===== config.mk =====
export PLATFORM = ihp-sg13g2
export DESIGN_NAME = voice_oscillator
export DESIGN_NICKNAME = d
export VERILOG_FILES = /design/src/rtl/voice_pkg.sv /design/src/rtl/voice_oscillator_shaper.sv /design/src/rtl/voice_oscillator.sv
export SDC_FILE = /design/constraint.sdc
export NUM_CORES = 1
export LEC_CHECK = 0
export BUFFER_PORTS_ARGS = -buffer_cell sg13g2_buf_2
export CAP_MARGIN = 10
export CELL_PAD_IN_SITES_DETAIL_PLACEMENT = 1
export CELL_PAD_IN_SITES_GLOBAL_PLACEMENT = 1
export CORE_ASPECT_RATIO = 1.2
export CORE_UTILIZATION = 31
export CTS_CLUSTER_SIZE = 4
export DETAILED_ROUTE_END_ITERATION = 10
export PLACE_DENSITY_LB_ADDON = 0.1
export SYNTH_ARGS = -nofsm -noshare
export SYNTH_HDL_FRONTEND = slang
export SYNTH_HIERARCHICAL = 1
export SYNTH_SLANG_ARGS = --single-unit

===== constraint.sdc =====
create_clock -name clk -period 5.4 [get_ports clk]
set_input_delay 1.08 -clock clk [delete_from_list [all_inputs] [get_ports clk]]
set_output_delay 1.08 -clock clk [all_outputs]
set_load 0.02 [all_outputs]

===== src/rtl/voice_pkg.sv =====
// Shared constants and helpers for the per-voice oscillator.
package voice_pkg;

    typedef enum logic [1:0] {
        StIdle,
        StPlay,
        StDrain
    } state_e;

    localparam logic [1:0] WselSquare = 2'b00;
    localparam logic [1:0] WselSaw    = 2'b01;
    localparam logic [1:0] WselTri    = 2'b10;
    localparam logic [1:0] WselSine   = 2'b11;

    // Octave-7 phase increments, round(f * 2^24 / 40 kHz), C7..B7.
    localparam logic [23:0] TUNE7 [0:11] = '{
        24'd877868,  24'd930071,  24'd985419,  24'd1043969,
        24'd1106047, 24'd1171815, 24'd1241495, 24'd1315318,
        24'd1393531, 24'd1476395, 24'd1564186, 24'd1657197
    };

    // Quarter-wave sine magnitude above the 128 midpoint: round(127 * sin(2*pi*i/256)).
    localparam logic [7:0] SINE_Q [0:63] = '{
        8'd0,   8'd3,   8'd6,   8'd9,   8'd12,  8'd16,  8'd19,  8'd22,
        8'd25,  8'd28,  8'd31,  8'd34,  8'd37,  8'd40,  8'd43,  8'd46,
        8'd49,  8'd51,  8'd54,  8'd57,  8'd60,  8'd63,  8'd65,  8'd68,
        8'd71,  8'd73,  8'd76,  8'd78,  8'd81,  8'd83,  8'd85,  8'd88,
        8'd90,  8'd92,  8'd94,  8'd96,  8'd98,  8'd100, 8'd102, 8'd104,
        8'd106, 8'd107, 8'd109, 8'd111, 8'd112, 8'd113, 8'd115, 8'd116,
        8'd117, 8'd118, 8'd120, 8'd121, 8'd122, 8'd122, 8'd123, 8'd124,
        8'd125, 8'd125, 8'd126, 8'd126, 8'd126, 8'd127, 8'd127, 8'd127
    };

    // A key code counts only when flagged valid and the semitone is in range.
    function automatic logic note_valid(input logic [7:0] code);
        return code[7] && (code[3:0] < 4'd12);
    endfunction

    // Octave-7 increment shifted down to the requested octave.
    function automatic logic [23:0] note_inc(input logic [7:0] code);
        logic [3:0] semi;
        semi = (code[3:0] < 4'd12) ? code[3:0] : 4'd0;
        return TUNE7[semi] >> (3'd7 - code[6:4]);
    endfunction

endpackage


===== src/rtl/voice_oscillator_shaper.sv =====
// Combinational waveform map from the top 8 phase bits to an unsigned sample.
module wave_shaper
    import voice_pkg::*;
(
    input  logic [7:0] phase_hi_i,
    input  logic [1:0] wsel_i,
    output logic [7:0] wave_o
);

    logic [5:0] sine_idx;
    logic [7:0] sine_mag;

    // Select waveform; sine mirrors the quarter table on odd quadrants, inverts on the lower half.
    always_comb begin
        sine_idx = phase_hi_i[6] ? ~phase_hi_i[5:0] : phase_hi_i[5:0];
        sine_mag = SINE_Q[sine_idx];
        wave_o   = 8'h00;
        unique case (wsel_i)
            WselSquare: wave_o = phase_hi_i[7] ? 8'hFF : 8'h00;
            WselSaw:    wave_o = phase_hi_i;
            WselTri:    wave_o = phase_hi_i[7] ? ~{phase_hi_i[6:0], 1'b0}
                                               : {phase_hi_i[6:0], 1'b0};
            WselSine:   wave_o = phase_hi_i[7] ? (8'd127 - sine_mag) : (8'd128 + sine_mag);
            default:    wave_o = 8'h00;
        endcase
    end

endmodule


===== src/rtl/voice_oscillator.sv =====
// One piano voice: key code in, phase-accumulated 8-bit sample stream out.
module voice_oscillator
    import voice_pkg::*;
#(
    parameter int unsigned SAMPLE_DIV = 1000,
    parameter int unsigned PHASE_W    = 24
) (
    input  logic       clk,
    input  logic       reset,
    input  logic [7:0] note_code,
    input  logic [1:0] wsel,
    output logic [7:0] wave,
    output logic       sample_valid,
    output logic       key_on,
    output logic       key_off,
    output logic       active
);

    localparam int unsigned CntW = (SAMPLE_DIV > 1) ? $clog2(SAMPLE_DIV) : 1;

    logic [CntW-1:0]    cnt_q, cnt_d;
    state_e             state_q, state_d;
    logic [PHASE_W-1:0] phase_q, phase_d;
    logic [PHASE_W-1:0] inc_q, inc_d;
    logic [7:0]         note_q, note_d;
    logic [7:0]         wave_q, wave_d;
    logic               valid_q, valid_d;
    logic               key_on_q, key_on_d;
    logic               key_off_q, key_off_d;

    logic               tick;
    logic               code_ok;
    logic [PHASE_W-1:0] new_inc;
    logic [PHASE_W:0]   sum;
    logic [7:0]         shaped;

    assign tick    = (cnt_q == CntW'(SAMPLE_DIV - 1));
    assign code_ok = note_valid(note_code);
    assign new_inc = PHASE_W'(note_inc(note_code));
    assign sum     = {1'b0, phase_q} + {1'b0, inc_q};

    wave_shaper u_shaper (
        .phase_hi_i (phase_d[PHASE_W-1 -: 8]),
        .wsel_i     (wsel),
        .wave_o     (shaped)
    );

    // Voice FSM, phase accumulation and output staging; everything advances on ticks only.
    always_comb begin
        cnt_d     = tick ? '0 : cnt_q + 1'b1;
        state_d   = state_q;
        phase_d   = phase_q;
        inc_d     = inc_q;
        note_d    = note_q;
        wave_d    = wave_q;
        valid_d   = tick;
        key_on_d  = 1'b0;
        key_off_d = 1'b0;
        if (tick) begin
            unique case (state_q)
                StIdle: begin
                    if (code_ok) begin
                        state_d  = StPlay;
                        note_d   = note_code;
                        inc_d    = new_inc;
                        phase_d  = new_inc;
                        key_on_d = 1'b1;
                    end
                end
                StPlay: begin
                    if (code_ok && (note_code[6:0] != note_q[6:0])) begin
                        // Note change: new pitch takes effect at once, phase stays continuous.
                        note_d   = note_code;
                        inc_d    = new_inc;
                        phase_d  = phase_q + new_inc;
                        key_on_d = 1'b1;
                    end else if (code_ok) begin
                        phase_d = sum[PHASE_W-1:0];
                    end else begin
                        state_d   = StDrain;
                        phase_d   = sum[PHASE_W-1:0];
                        key_off_d = 1'b1;
                    end
                end
                StDrain: begin
                    // A re-press wins over the wrap check.
                    if (code_ok) begin
                        state_d  = StPlay;
                        note_d   = note_code;
                        inc_d    = new_inc;
                        phase_d  = phase_q + new_inc;
                        key_on_d = 1'b1;
                    end else if (sum[PHASE_W]) begin
                        state_d = StIdle;
                        phase_d = '0;
                    end else begin
                        phase_d = sum[PHASE_W-1:0];
                    end
                end
                default: begin
                    state_d = StIdle;
                    phase_d = '0;
                end
            endcase
            wave_d = (state_d == StIdle) ? 8'h00 : shaped;
        end
    end

    // State and output registers with synchronous reset.
    always_ff @(posedge clk) begin
        if (reset) begin
            cnt_q     <= '0;
            state_q   <= StIdle;
            phase_q   <= '0;
            inc_q     <= '0;
            note_q    <= '0;
            wave_q    <= '0;
            valid_q   <= 1'b0;
            key_on_q  <= 1'b0;
            key_off_q <= 1'b0;
        end else begin
            cnt_q     <= cnt_d;
            state_q   <= state_d;
            phase_q   <= phase_d;
            inc_q     <= inc_d;
            note_q    <= note_d;
            wave_q    <= wave_d;
            valid_q   <= valid_d;
            key_on_q  <= key_on_d;
            key_off_q <= key_off_d;
        end
    end

    assign wave         = wave_q;
    assign sample_valid = valid_q;
    assign key_on       = key_on_q;
    assign key_off      = key_off_q;
    assign active       = (state_q != StIdle);

endmodule


### Word-level counts from Yosys, hierarchy flattened

Memory sizes are Yosys's and may differ from the RTL's.
Cells that the tools add are included.

| storage, ports and cells | value |
|---|---|
| flip-flop bits (word level) | 78 |
| ROM bits | 896 |
| bits of input ports | 12 |
| output and inout bits | 12 |
| word-level logic and storage cells | 85 |
| memories | 2 |

| operators by class | value |
|---|---|
| add/sub/neg operators | 6 |
| magnitude comparators | 3 |
| eq/ne operators | 10 |
| shift operators | 1 |
| muxes and demuxes | 34 |
| bitwise operators | 6 |
| reductions and logical operators | 13 |

Memory list:

| name | depth | width | read ports | clocked after memory_dff | wr ports | line | text |
|---|---|---|---|---|---|---|---|
| (name not given) | 64 | 8 | 1 | 0 | 0 | voice_oscillator_shaper.sv:16 | `sine_mag = SINE_Q[sine_idx];` |
| (name not given) | 16 | 24 | 1 | 0 | 0 | voice_pkg.sv:43 | `return TUNE7[semi] >> (3'd7 - code[6:4]);` |

Operators by type and width:

| kind | number |
|---|---|
| two-way mux 24 bit | 9 |
| case mux 24 bit (3 select lines) | 1 |
| two-way mux 8 bit | 6 |
| case mux 24 bit (2 select lines) | 1 |
| case mux 8 bit (4 select lines) | 1 |
| adder 24 x 24 -> 25 bit | 1 |
| adder 24 bit | 1 |
| right shift 24 x 3 -> 24 bit | 1 |
| two-way mux 7 bit | 2 |
| case mux 7 bit (2 select lines) | 1 |
| two-way mux 2 bit | 6 |
| adder 10 x 1 -> 10 bit, second input constant | 1 |
| equality test 10 bit, second input constant | 1 |
| adder 8 bit, first input constant | 1 |
| NOT 8 bit | 1 |
| subtractor 7 x 8 -> 8 bit, first input constant | 1 |
| greater-or-equal comparator 7 bit, second input constant | 1 |
| inequality test 7 bit | 1 |
| NOT 6 -> 7 bit | 1 |
| equality test 2 bit, second input constant | 3 |
| zero test 2 bit | 3 |
| two-way mux 6 bit | 1 |
| NOT 6 bit | 1 |
| case mux 2 bit (3 select lines) | 1 |
| 17 further kinds | 26 |

### Logic depth before layout (Yosys ltp)

Gate-level depths: netlist of run 1.

| depth | value |
|---|---|
| depth after elaboration | 21 |
| depth in mapped cells | 31 |
| mapped depth without buffers | 21 |

### Cells and area by module

The synthesis of run 1 kept the hierarchy.

Modules (own cells, without submodules):

| module | instances | cells each | area each (sq um) | seq. area each (sq um) |
|---|---|---|---|---|
| voice_oscillator | 1 | 1297 | 15925.7 | 3674.2 |
| wave_shaper | 1 | 280 | 2958.9 | 0.0 |

### Least setup slack after synthesis of run 1

OpenSTA, ideal clock, no wires.

| path | value |
|---|---|
| path type | input-to-reg |
| start | input port note_code[5] |
| end | register wave_q[3], in the netlist wave[3] |
| setup time | 117 ps |
| arrival | 4123 ps |
| data required time | 5283 ps |
| setup slack | 1160 ps |
| stages on the path | 29 |
| buffers on the path | 8 |
| cells stage by stage | buf_16 -> buf_16 -> and2_2 -> buf_8 -> nand2_1 -> nand3_1 -> a221oi_1 -> a22oi_1 -> buf_2 -> or2_1 -> a21o_1 -> a221oi_1 -> or3_1 -> buf_8 -> a21oi_2 -> or2_1 -> buf_8 -> nor3_1 -> a221oi_1 -> o21ai_1 -> buf_16 -> buf_16 -> nor2b_1 -> a21oi_1 -> o21ai_1 -> a21oi_1 -> or3_1 -> a221oi_1 -> a21o_1 |

| on the way | value |
|---|---|
| elaborated cells between the ends (all ways) | 28 |
| those cells by class | 4 x add/sub; 1 x eq/ne; 1 x shift; 16 x mux; 3 x bitwise; 2 x reduce/logical; 1 x memory |

RTL lines:

| item | line | text |
|---|---|---|
| start: declaration | voice_oscillator.sv:10 | `input logic [7:0] note_code,` |
| subtractor 3 bit | voice_pkg.sv:43 |  |
| right shift 24 x 3 -> 24 bit | voice_pkg.sv:43 |  |
| adder 24 bit | voice_oscillator.sv:75, voice_oscillator.sv:91 |  |
| two-way mux 24 bit (on tied branches) | voice_oscillator.sv:87, voice_oscillator.sv:71 |  |
| case mux 24 bit (3 select lines) (*) | voice_oscillator.sv:60 | `unique case (state_q)` |
| two-way mux 24 bit (*) | voice_oscillator.sv:59 | `if (tick) begin` |
| named net phase_d[22] | voice_oscillator.sv:23 | `logic [PHASE_W-1:0] phase_q, phase_d;` |
| two-way mux 6 bit (*) | voice_oscillator_shaper.sv:15 | `sine_idx = phase_hi_i[6] ? ~phase_hi_i[5:0] : phase_hi_i[5:0];` |
| NOT 6 -> 7 bit (implied by the code) (*) | voice_oscillator_shaper.sv:16 |  |
| memory (64 x 8 bit) (*) | n/a |  |
| two-way mux 8 bit (implied by the code) (*) (2 in series) | voice_oscillator_shaper.sv:16 |  |
| adder 8 bit / subtractor 7 x 8 -> 8 bit (equally long branches) | voice_oscillator_shaper.sv:23 | `WselSine: wave_o = phase_hi_i[7] ? (8'd127 - sine_mag) : (8'd128 + sine_mag);` |
| two-way mux 8 bit (*) | voice_oscillator_shaper.sv:23 |  |
| case mux 8 bit (4 select lines) (*) | voice_oscillator_shaper.sv:18 | `unique case (wsel_i)` |
| named net shaped[3] | voice_oscillator.sv:35 | `logic [7:0] shaped;` |
| two-way mux 8 bit (*) | voice_oscillator.sv:105 | `wave_d = (state_d == StIdle) ? 8'h00 : shaped;` |
| end signal: assignment | voice_oscillator.sv:127 | `wave_q <= wave_d;` |
| end: declaration | voice_oscillator.sv:26 | `logic [7:0] wave_q, wave_d;` |

Mark *: on every way through the listed nets, which the timed path passes. The rest lies on a longest branch. The select of a mux whose other input is x is not followed.
A chain may end at the register's enable or synchronous reset.

### Worst setup path after layout of run 1

| path | value |
|---|---|
| start | input port note_code[2] |
| end | register wave_q[2], in the netlist wave[2] |

| on the way | value |
|---|---|
| word-level cells in the longest chain between the ends | 21 |
| elaborated cells between the ends (all ways) | 37 |
| those cells by class | 3 x add/sub; 1 x order compare; 1 x eq/ne; 1 x shift; 22 x mux; 4 x bitwise; 3 x reduce/logical; 2 x memory |

Ends and longest elaborated chain:

| item | line | text |
|---|---|---|
| less-than comparator 4 bit | voice_pkg.sv:36, voice_pkg.sv:42 |  |
| two-way mux 4 bit | voice_pkg.sv:42 | `semi = (code[3:0] < 4'd12) ? code[3:0] : 4'd0;` |
| NOT 4 -> 5 bit (implied by the code) | voice_pkg.sv:43 |  |
| memory (16 x 24 bit) | n/a |  |
| two-way mux 24 bit (implied by the code) (2 in series) | voice_pkg.sv:43 |  |
| right shift 24 x 3 -> 24 bit | voice_pkg.sv:43 |  |
| adder 24 bit | voice_oscillator.sv:75, voice_oscillator.sv:91 |  |
| two-way mux 24 bit (on tied branches) | voice_oscillator.sv:87, voice_oscillator.sv:71 |  |
| (+2 left out) | n/a |  |
| named net phase_d[19] | voice_oscillator.sv:23 |  |
| (+2 left out) | n/a |  |
| NOT 6 -> 7 bit (implied by the code) (*) | voice_oscillator_shaper.sv:16 |  |
| memory (64 x 8 bit) (*) | n/a |  |
| two-way mux 8 bit (implied by the code) (*) (2 in series) | voice_oscillator_shaper.sv:16 |  |
| adder 8 bit / subtractor 7 x 8 -> 8 bit (equally long branches) | voice_oscillator_shaper.sv:23 |  |
| two-way mux 8 bit (*) | voice_oscillator_shaper.sv:23 |  |
| case mux 8 bit (4 select lines) (*) | voice_oscillator_shaper.sv:18 |  |
| named net shaped[2] | voice_oscillator.sv:35 |  |
| two-way mux 8 bit (*) | voice_oscillator.sv:105 |  |

Marked as above.

==> flow_metrics.py, run 1 <==
metrics = {
    "run_status": {
        "violations": "fanout limit",
        "status": "finished with violations",
    },
    "routing": {
        "routedWlPerCell_um": 30.69,
        "via_per_inst": 6.641,
        "drc": 0,
        "drt_wl_total_um": 52970,
        "drt-initial-drc-count": 739,
        "route.antenna.remaining_nets": 0,
        "vias": 11460,
        "drtPass1Iterations": 5,
    },
    "global_routing": {
        "use_metal4_pct": 0,
        "antenna_found_initial": 0,
        "use_metal2_pct": 22.13,
        "grt_pass1_vias": 11820,
        "grt_max_degree": 17,
        "metal3_usage_pct": 14.06,
        "grt.busiest_layer": "Metal2",
        "grt_usage_pct": 8.841,
        "overflow": 0,
        "grt_pass1_wl_um": 82650,
    },
    "timing": {
        "max_freq_ghz": 0.1957,
        "relSlewSlack_pct": 81.59,
        "final_hold_viol_count": 0,
        "tns_ps": 0,
        "grt_setup_unrepaired": "false",
        "period_minus_slack_ps": 5109,
        "setup_viol": 0,
        "drv_fanout": 1,
        "period_share_pct": 94.61,
        "drv_slew": 0,
        "fin_worst_skew_ps": 15.68,
        "worst_pin_slew_ps": 461.7,
        "setup_ws_ps": 291.1,
    },
    "placement": {
        "gp_congestion": 0.4771,
        "place_ws_ps": 43.33,
        "dp_hpwl_um": 43340,
        "placed_cell_area_um2": 19020,
        "place.port_buffers": 23,
        "dp.cells": 1704,
    },
    "floorplan": {
        "die_h_um": 305.4,
        "die_x_um": 260.3,
        "core_um2": 60290,
        "core.rowCount": 71,
        "die-area_um2": 79500,
        "start_util_pct": 31.33,
        "tap-cell-count": 0,
        "ios": 24,
    },
    "finish": {
        "antenna_cells": 0,
        "nets": 1735,
        "syn2layout_area_growth_pct": 4.832,
        "multi_input_area_um2": 12800,
        "nFillCells": 4677,
        "fin_cells": 1726,
        "register_area_um2": 3674,
        "stdcell_area_um2": 19800,
        "layout_common_cells": "o21ai_1 (159), buf_1 (159), nand2_1 (155)",
        "drive_above_1_share_pct": 6.083,
    },
    "worst_hold_path": {
        "min_path_type": "flip-flop to flip-flop",
    },
    "clock_network": {
        "clock_sinks": 75,
        "postCtsSetupRepairBufs": 0,
        "cts_tree": "built",
        "clk_pin_slew_worst_paths_ps": 30,
        "cts_buffer_depth": 2,
        "ctsHoldBuffers": 0,
        "cts_inserted_buffers": 17,
        "htreeDepth": 4,
        "root_buffer": "buf_8",
        "clock_latency_ps": 310,
        "cts_resized": 0,
    },
    "synthesis": {
        "ys_seq_elements": 75,
        "synth_cell_types": 40,
        "synthMuxAreaShare_pct": 1.537,
        "yosysSeqAreaShare_pct": 19.46,
        "synth-main-ff-cell": "dfrbpq_1",
        "netlist_area_um2": 18890,
        "synthSimpleGateAreaFrac_pct": 33.71,
        "synth_comb_area_leader": "simple AND/OR/NAND/NOR gates",
        "yosys_warnings": 4,
        "syn_avg_cell_area_um2": 11.98,
        "syn_inst": 1577,
        "synth_compound_area_share_pct": 26.43,
        "synthXorXnorAreaFrac_pct": 6.072,
    },
    "setup_path": {
        "startpoint_type": "input pin",
        "cp.arrival_ps": 5300,
        "cp-end-kind": "flip-flop",
        "critical_path_required_ps": 5600,
        "crit_fanout": 8,
        "worstSetupPathType": "input pin to flip-flop",
    },
    "power": {
        "p_total_mw": 1.666,
        "power_density_nw_per_um2": 84.13,
        "p_leak_nw": 2434,
        "vdd_drop_max_uv": 4763,
    },
    "run": {
        "drv_cap": 0,
    },
}
-- Yosys cell counts, types with 9 or more instances --
library cell | count | share of area [%]
nand4_1 | 22 | 1.3
a21oi_1 | 150 | 7.2
a22oi_1 | 40 | 2.3
inv_1 | 52 | 1.5
or4_1 | 9 | 0.69
nor2_1 | 153 | 5.9
buf_2 | 34 | 1.6
nand2b_1 | 60 | 2.9
dfrbpq_1 | 75 | 19
nor4_1 | 16 | 0.92
nand3b_1 | 15 | 1.0
buf_4 | 21 | 1.6
a221oi_1 | 69 | 5.3
a21o_1 | 49 | 3.3
and2_1 | 55 | 2.6
buf_1 | 67 | 2.6
or2_1 | 31 | 1.5
nor3_1 | 54 | 2.6
nand3_1 | 45 | 2.2
xnor2_1 | 52 | 4.0
buf_8 | 24 | 3.0
and3_1 | 15 | 1.0
mux2_1 | 16 | 1.5
buf_16 | 9 | 2.2
nand2_1 | 155 | 6.0
nor2b_1 | 37 | 1.8
xor2_1 | 27 | 2.1
or3_1 | 18 | 1.2
o21ai_1 | 159 | 7.6
-- state kept, by name, indices dropped and copies added, names as in the netlist --
| register | flops |
|---|---|
| inc_q | 21 |
| state_q | 2 |
| key_on | 1 |
| key_off | 1 |
| note_q | 7 |
| wave | 8 |
| cnt_q | 10 |
| phase_q | 24 |
| sample_valid | 1 |
-- layout make-up --
cell class | count | area share, %
clock inverter | 5 | 0.1375
sequential | 75 | 18.56
clock buffer | 17 | 3.785
multi-input combinational | 1287 | 64.64
tie | 75 | 2.749
inverter | 59 | 1.686
timing repair buffer | 208 | 8.449
-- per-layer routing --
| metal | routed length [um] | vias up |
|---|---|---|
| Metal1 | - | 5787 |
| Metal2 | 28150 | 5473 |
| Metal3 | 23560 | 201 |
| Metal4 | 1241 | 2 |
| Metal5 | 8 | - |
-- worst paths after layout --
path / startpoint / to / slack (ps) / cells past startpoint
worst max register to register: inc_q[0] / wave[4] / 1330 / 22
worst max-delay path: note_code[2] / wave[2] / 290 / 27
worst min-delay path: note_q[4] / note_q[4] / 300 / 2
worst min register to register: note_q[4] / note_q[4] / 300 / 2
-- critical path, cell delays in order --
cell and delay [ps]:
buf_2 70, buf_2 140, buf_1 230, nor2b_2 180, a21o_1 160, a221oi_1 200, o21ai_1 180, and3_1 130
nor4_1 170, o21ai_1 130, a221oi_1 180, buf_1 170, or3_1 180, nand2_2 130, a221oi_1 240, xnor2_1 100
a221oi_1 190, nand2_1 250, buf_1 160, nand2_1 90, a21oi_1 80, o21ai_1 200, a21o_1 160, nand4_1 160
buf_1 110, mux2_1 130, a21o_1 100
-- stage by stage --
step                      hold slack, ps  utilization (%)
after global routing               328.8            32.84
after detailed placement           299.0            31.55
after CTS                          308.1            32.84
after global placement             293.1            31.55
after floorplan                    281.7                -
final                              304.2            32.84
-- report_power, final --
group | internal, mW | switching (mW)
registers | 0.754 | 0.00119
clock network | 0.446 | 0.212
logic | 0.0859 | 0.164
-- cells by family (layout without fill, tap and decap cells) --
family / Yosys count / after routing
and+or+nand+nor: 716 / 716
AOI/OAI and AO/OA: 476 / 476
buffers and inverters: 214 / 289
DFF: 75 / 75
muxes: 16 / 16
xor gates and xnor gates: 79 / 79
other: 1 / 75
No activity file was read; power rests on OpenSTA's default activity.
==> run 2: changes to the inputs <==
Settings changed: CELL_PAD_IN_SITES_DETAIL_PLACEMENT 1 to unset, CELL_PAD_IN_SITES_GLOBAL_PLACEMENT 1 to unset, PLACE_DENSITY_LB_ADDON 0.1 to unset.
==> run 2 against run 1 <==
Compared with the run above: the run still ends with fanout limit unresolved; register-to-register slack got worse by 180 ps; worst setup slack improved by 80 ps; die area did not move; utilization fell by 0.48 points; sequential power barely moved; combinational power fell by 3%.
==> flow_metrics.py, run 2 (synthesis results as in run 1) <==
metrics = {
    "routing": {
        "routedWlPerCell_um": 26.94,
        "drc": 0,
        "drt_wl_total_um": 45800,
        "drtPass1Iterations": 5,
        "via_per_inst": 7.031,
        "route.antenna.remaining_nets": 0,
        "vias": 11950,
        "drt-initial-drc-count": 1070,
    },
    "timing": {
        "period_share_pct": 93.14,
        "setup_ws_ps": 370.7,
        "worst_pin_slew_ps": 545.6,
        "drv_fanout": 1,
        "tns_ps": 0,
        "final_hold_viol_count": 0,
        "max_freq_ghz": 0.1988,
        "fin_worst_skew_ps": 6.202,
        "drv_slew": 0,
        "relSlewSlack_pct": 78.24,
        "period_minus_slack_ps": 5029,
        "setup_viol": 0,
        "grt_setup_unrepaired": "false",
    },
    "global_routing": {
        "overflow": 0,
        "grt_pass1_wl_um": 72340,
        "grt_usage_pct": 7.515,
        "antenna_found_initial": 0,
        "grt_pass1_vias": 11130,
        "grt_max_degree": 17,
    },
    "floorplan": {
        "die_x_um": 260.3,
        "ios": 24,
        "start_util_pct": 31.33,
        "tap-cell-count": 0,
        "die-area_um2": 79500,
        "core_um2": 60290,
        "core.rowCount": 71,
        "die_h_um": 305.4,
    },
    "finish": {
        "layout_common_cells": "o21ai_1 (159), nand2_1 (155), nor2_1 (153)",
        "antenna_cells": 0,
        "largest_register_ffs": 24,
        "register_area_um2": 3674,
        "nFillCells": 4171,
        "layout_commonest_cell": "o21ai_1",
        "multi_input_area_um2": 12800,
        "reg.largest.list": "phase_q x24, inc_q x21, cnt_q x10",
        "drive_above_1_share_pct": 5.294,
        "syn2layout_area_growth_pct": 3.295,
        "largest-register": "phase_q",
        "stdcell_area_um2": 19510,
        "nets": 1709,
    },
    "setup_path": {
        "critPathLaunch": "note_code[3]",
        "startpoint_type": "input pin",
        "worstSetupPathType": "input pin to flip-flop",
        "worst_r2r_startpoint": "phase_q[0]",
        "cp-end-kind": "flip-flop",
        "r2r_slack_ps": 1150,
        "critical_path_required_ps": 5580,
        "cp.arrival_ps": 5210,
        "crit_fanout": 8,
    },
    "clock_network": {
        "root_buffer": "buf_8",
        "ctsHoldBuffers": 0,
        "clk_pin_slew_worst_paths_ps": 30,
        "cts_inserted_buffers": 17,
        "cts_resized": 0,
        "postCtsSetupRepairBufs": 0,
        "htreeDepth": 4,
        "clock_latency_ps": 300,
        "cts_tree": "built",
        "clock_sinks": 75,
        "cts_buffer_depth": 2,
    },
    "power": {
        "vdd_drop_max_uv": 3003,
        "p_leak_nw": 2594,
        "p_total_mw": 1.659,
        "power_density_nw_per_um2": 85.02,
    },
    "worst_hold_path": {
        "worstHoldStart": "note_q[5]",
        "min_path_type": "flip-flop to flip-flop",
    },
    "placement": {
        "place_ws_ps": 158.6,
        "dp_hpwl_um": 36300,
        "place.port_buffers": 23,
        "placed_cell_area_um2": 18730,
        "gp_congestion": 0.5289,
    },
    "run_status": {
        "status": "finished with violations",
        "violations": "fanout limit",
    },
    "run": {
        "drv_cap": 0,
    },
}
-- run 2: layout make-up --
cell class	count	share of cell area, %
clock inverters	5	0.1395
inverters	59	1.711
repair buffers	182	7.087
clock buffers	17	3.841
tie cells	75	2.790
multi-input cells	1287	65.60
flip-flops and latches	75	18.83
-- run 2: through the flow --
step,hold WS [ps],std cells,util (%)
6_report,303.7,1700,32.36
5_1_grt,320.4,1700,32.36
4_1_cts,308.9,1700,32.36
3_5_place_dp,301.1,1678,31.07
3_3_place_gp,294.9,1678,31.07
2_1_floorplan,281.7,1651,-
-- run 2: per-layer routing --
layer | vias to the layer above | track usage (%) | part of all wire [%] | routed length (um)
Metal5 | - | 0 | 0.23 | 105
Metal4 | 20 | 0.6465 | 10 | 4631
Metal3 | 736 | 10.77 | 41 | 18690
Metal2 | 5465 | 19.67 | 49 | 22370
Metal1 | 5732 | - | - | -
-- run 2: path summary, 6_finish.rpt --
| check | endpoint | depth (start not counted) |
|---|---|---|
| worst max register to register | wave[4] | 22 |
| worst max-delay path | wave[1] | 25 |
| worst min register to register | note_q[5] | 2 |
| worst min-delay path | note_q[5] | 2 |
-- run 2: power by group --
part           switching, mW  internal (mW)
logic                  0.158         0.0838
registers            0.00115          0.754
clock network          0.213          0.446
total                  0.372           1.28
-- run 2: worst max-delay path: stages --
cell and delay, ps:
buf_2 90, buf_1 130, buf_1 200, nor2b_1 150, nand3_1 80, nand3_1 90
a221oi_1 280, a22oi_1 220, or2_1 170, a21o_1 120, a221oi_1 300, or3_1 250
a21oi_2 110, or2_1 180, a221oi_1 220, a21o_1 180, nand2_1 190, buf_1 200
inv_1 170, a221oi_1 130, o21ai_1 170, a21oi_1 100, a221oi_1 160, nor2b_1 130
a21o_1 110
==> run 3: changes to the inputs <==
Settings changed: ABC_AREA set to 1, HOLD_SLACK_MARGIN set to 0.1.
==> run 3 against run 2 <==
Compared with the run above: the flow still finishes with violations (fanout limit); maximum frequency down 1.1%; first-iteration DRC count down 39%; critical endpoint is now wave[0]; via count down 34%; utilization up 4.0 points; hold slack worse by 33 ps; sequential power about the same; critical path type unchanged; area after synthesis down 31%; combinational power down 41%; clock power down 2%; highest routed layer unchanged; die area down 27%; non-clock buffer count down 21; wire length down 38%; largest power group unchanged.
==> flow_metrics.py, run 3 <==
metrics = {
    "run_status": {
        "status": "finished with violations",
        "violations": "fanout limit",
    },
    "clock_network": {
        "cts_tree": "built",
        "root_buffer": "buf_8",
        "ctsHoldBuffers": 0,
        "clock_sinks": 75,
        "cts_inserted_buffers": 17,
        "clock_latency_ps": 300,
        "htreeDepth": 4,
        "cts_buffer_depth": 2,
        "clk_pin_slew_worst_paths_ps": 30,
    },
    "finish": {
        "register_area_um2": 3674,
        "drive_above_1_share_pct": 10.62,
        "multi_input_area_um2": 8127,
        "reg.largest.list": "phase_q x24, inc_q x21, cnt_q x10",
        "utilization_pct": 36.40,
        "largest_register_ffs": 24,
        "nets": 1356,
        "antenna_cells": 0,
        "syn2layout_area_growth_pct": 16.24,
        "layout_common_cells": "nand2_1 (193), nor2_1 (127), a21oi_1 (121)",
        "layout_commonest_cell": "nand2_1",
        "largest-register": "phase_q",
        "nFillCells": 2832,
    },
    "timing": {
        "max_freq_ghz": 0.1967,
        "drv_fanout": 1,
        "tns_ps": 0,
        "relSlewSlack_pct": 80.34,
        "period_minus_slack_ps": 5084,
        "final_hold_viol_count": 0,
        "fin_worst_skew_ps": 5.898,
        "period_share_pct": 94.14,
        "setup_viol": 0,
        "worst_pin_slew_ps": 492.9,
        "drv_slew": 0,
    },
    "synthesis": {
        "synth_top_area_share_pct": 28.17,
        "synth-main-ff-cell": "dfrbpq_1",
        "yosysSeqAreaShare_pct": 28.17,
        "synth_area_leaders": "dfrbpq_1 (28%), nand2_1 (12%), a21oi_1 (8.6%)",
        "ys_seq_elements": 75,
        "syn_avg_cell_area_um2": 11.44,
        "synth_cell_types": 37,
        "syn_inst": 1140,
        "yosys_warnings": 4,
        "netlist_area_um2": 13040,
        "synth.most_common_cell": "nand2_1",
        "synth.largest_area_cell": "dfrbpq_1",
        "synth_common_cells": "nand2_1 (209), nor2_1 (131), a21oi_1 (123)",
    },
    "floorplan": {
        "die-area_um2": 57710,
        "die_h_um": 259.7,
        "ios": 24,
        "core_um2": 41640,
        "core.rowCount": 59,
        "start_util_pct": 31.32,
        "tap-cell-count": 0,
        "die_x_um": 222.2,
    },
    "global_routing": {
        "grt.busiest_layer": "Metal2",
        "grt_usage_pct": 6.423,
        "use_metal4_pct": 0.4637,
        "grt_pass1_vias": 7349,
        "metal3_usage_pct": 9.061,
        "overflow": 0,
        "grt_max_degree": 17,
        "use_metal2_pct": 16.89,
        "antenna_found_initial": 0,
        "grt_pass1_wl_um": 44670,
    },
    "routing": {
        "drc": 0,
        "vias": 7845,
        "via_per_inst": 5.824,
        "drt_wl_total_um": 28350,
        "routedWlPerCell_um": 21.05,
        "drtPass1Iterations": 5,
        "drt-initial-drc-count": 656,
        "route.antenna.remaining_nets": 0,
    },
    "setup_path": {
        "worst_path_max_delay_cell": "xnor2_1",
        "crit_fanout": 7,
        "max_stage_delay_ps": 190,
        "worstRegToRegCells": 48,
        "cp.arrival_ps": 5250,
        "startpoint_type": "input pin",
        "worstSetupPathType": "input pin to flip-flop",
        "cp-end-kind": "flip-flop",
        "cpMostUsedCell": "nand3_1",
        "critical_path_required_ps": 5570,
    },
    "placement": {
        "place.port_buffers": 23,
        "gp_congestion": 0.5160,
        "dp_hpwl_um": 22460,
    },
    "power": {
        "p_leak_nw": 1702,
        "power_density_nw_per_um2": 101.7,
        "vdd_drop_max_uv": 2037,
    },
    "worst_hold_path": {
        "min_path_type": "flip-flop to flip-flop",
        "min_path_cells": 1,
    },
    "run": {
        "drv_cap": 0,
    },
}
run 3: cell count changes after synthesis, moves of 37 or more:
cell,before,now
inv_1,52,119
o21ai_1,159,101
nand2_1,155,209
nand3_1,45,99
a221oi_1,69,23
and2_1,55,10
a21o_1,49,7
nand2b_1,60,20
nor3_1,54,14
buf_1,67,30
run 3: layer usage:
metal | part of all wire (%) | vias up | routed length [um]
Metal4 | 5.5 | 2 | 1556
Metal5 | 0.021 | - | 6
Metal3 | 38 | 247 | 10810
Metal2 | 56 | 3455 | 15980
Metal1 | - | 4141 | -
run 3: area by class of cell:
class                      count  area share (%)
multi-input combinational    888           53.61
timing repair buffer         161           8.653
clock inverter                 5          0.1795
sequential                    75           24.24
inverter                     126           4.788
tie                           75           3.591
clock buffer                  17           4.943
run 3: kinds of logic (layout without fill, tap and decap cells):
group / count (synthesis) / after routing / synth area share (%)
AND/OR/NAND/NOR: 577 / 577 / 36.45
buffers and inverters: 176 / 309 / 10.13
XOR/XNOR: 41 / 41 / 4.563
AO/OA/AOI/OAI: 265 / 265 / 19.94
multiplexers: 5 / 5 / 0.6956
flip-flops: 75 / 75 / 28.17
other: 1 / 75 / 0.05565
run 3: worst paths after layout:
kind / startpoint / to / slack [ps]
max: note_code[2] / wave[0] / 320
min: cnt_q[0] / cnt_q[0] / 270
max reg2reg: phase_q[1] / wave[0] / 550
min reg2reg: cnt_q[0] / cnt_q[0] / 270
run 3: worst max-delay path: cells and delay by family:
kind                      cells  cell delay (ps)
and+or+nand+nor              41             3220
xor gates and xnor gates      1              190
buffers and inverters         5              500
AOI/OAI and AO/OA             2              230
run 3: where the power goes:
group / total (mW) / internal, mW / switching (mW)
logic: 0.142 / 0.0456 / 0.0965
registers: 0.754 / 0.754 / 0.000569
clock network: 0.646 / 0.446 / 0.198
total: 1.54 / 1.25 / 0.295
run 3: metrics by stage:
stage	setup slack (ps)	hold WS [ps]	power [mW]	instances	cell area, um^2
after CTS	244.6	278.7	1.548	1303	14680
after global routing	-82.54	291.3	1.596	1347	15160
after global placement	-15.91	261.6	0.8950	1281	13900
after floorplan	582.8	245.6	0.8621	1214	13580
final	316.3	271.1	1.542	1347	15160
after detailed placement	-70.12	271.9	0.8956	1281	13900
run 3: what timing repair did:
item | in CTS | in global routing
setup endpoints to repair | 0 | 7
gates resized for setup | 0 | 45
setup buffers | 0 | 44
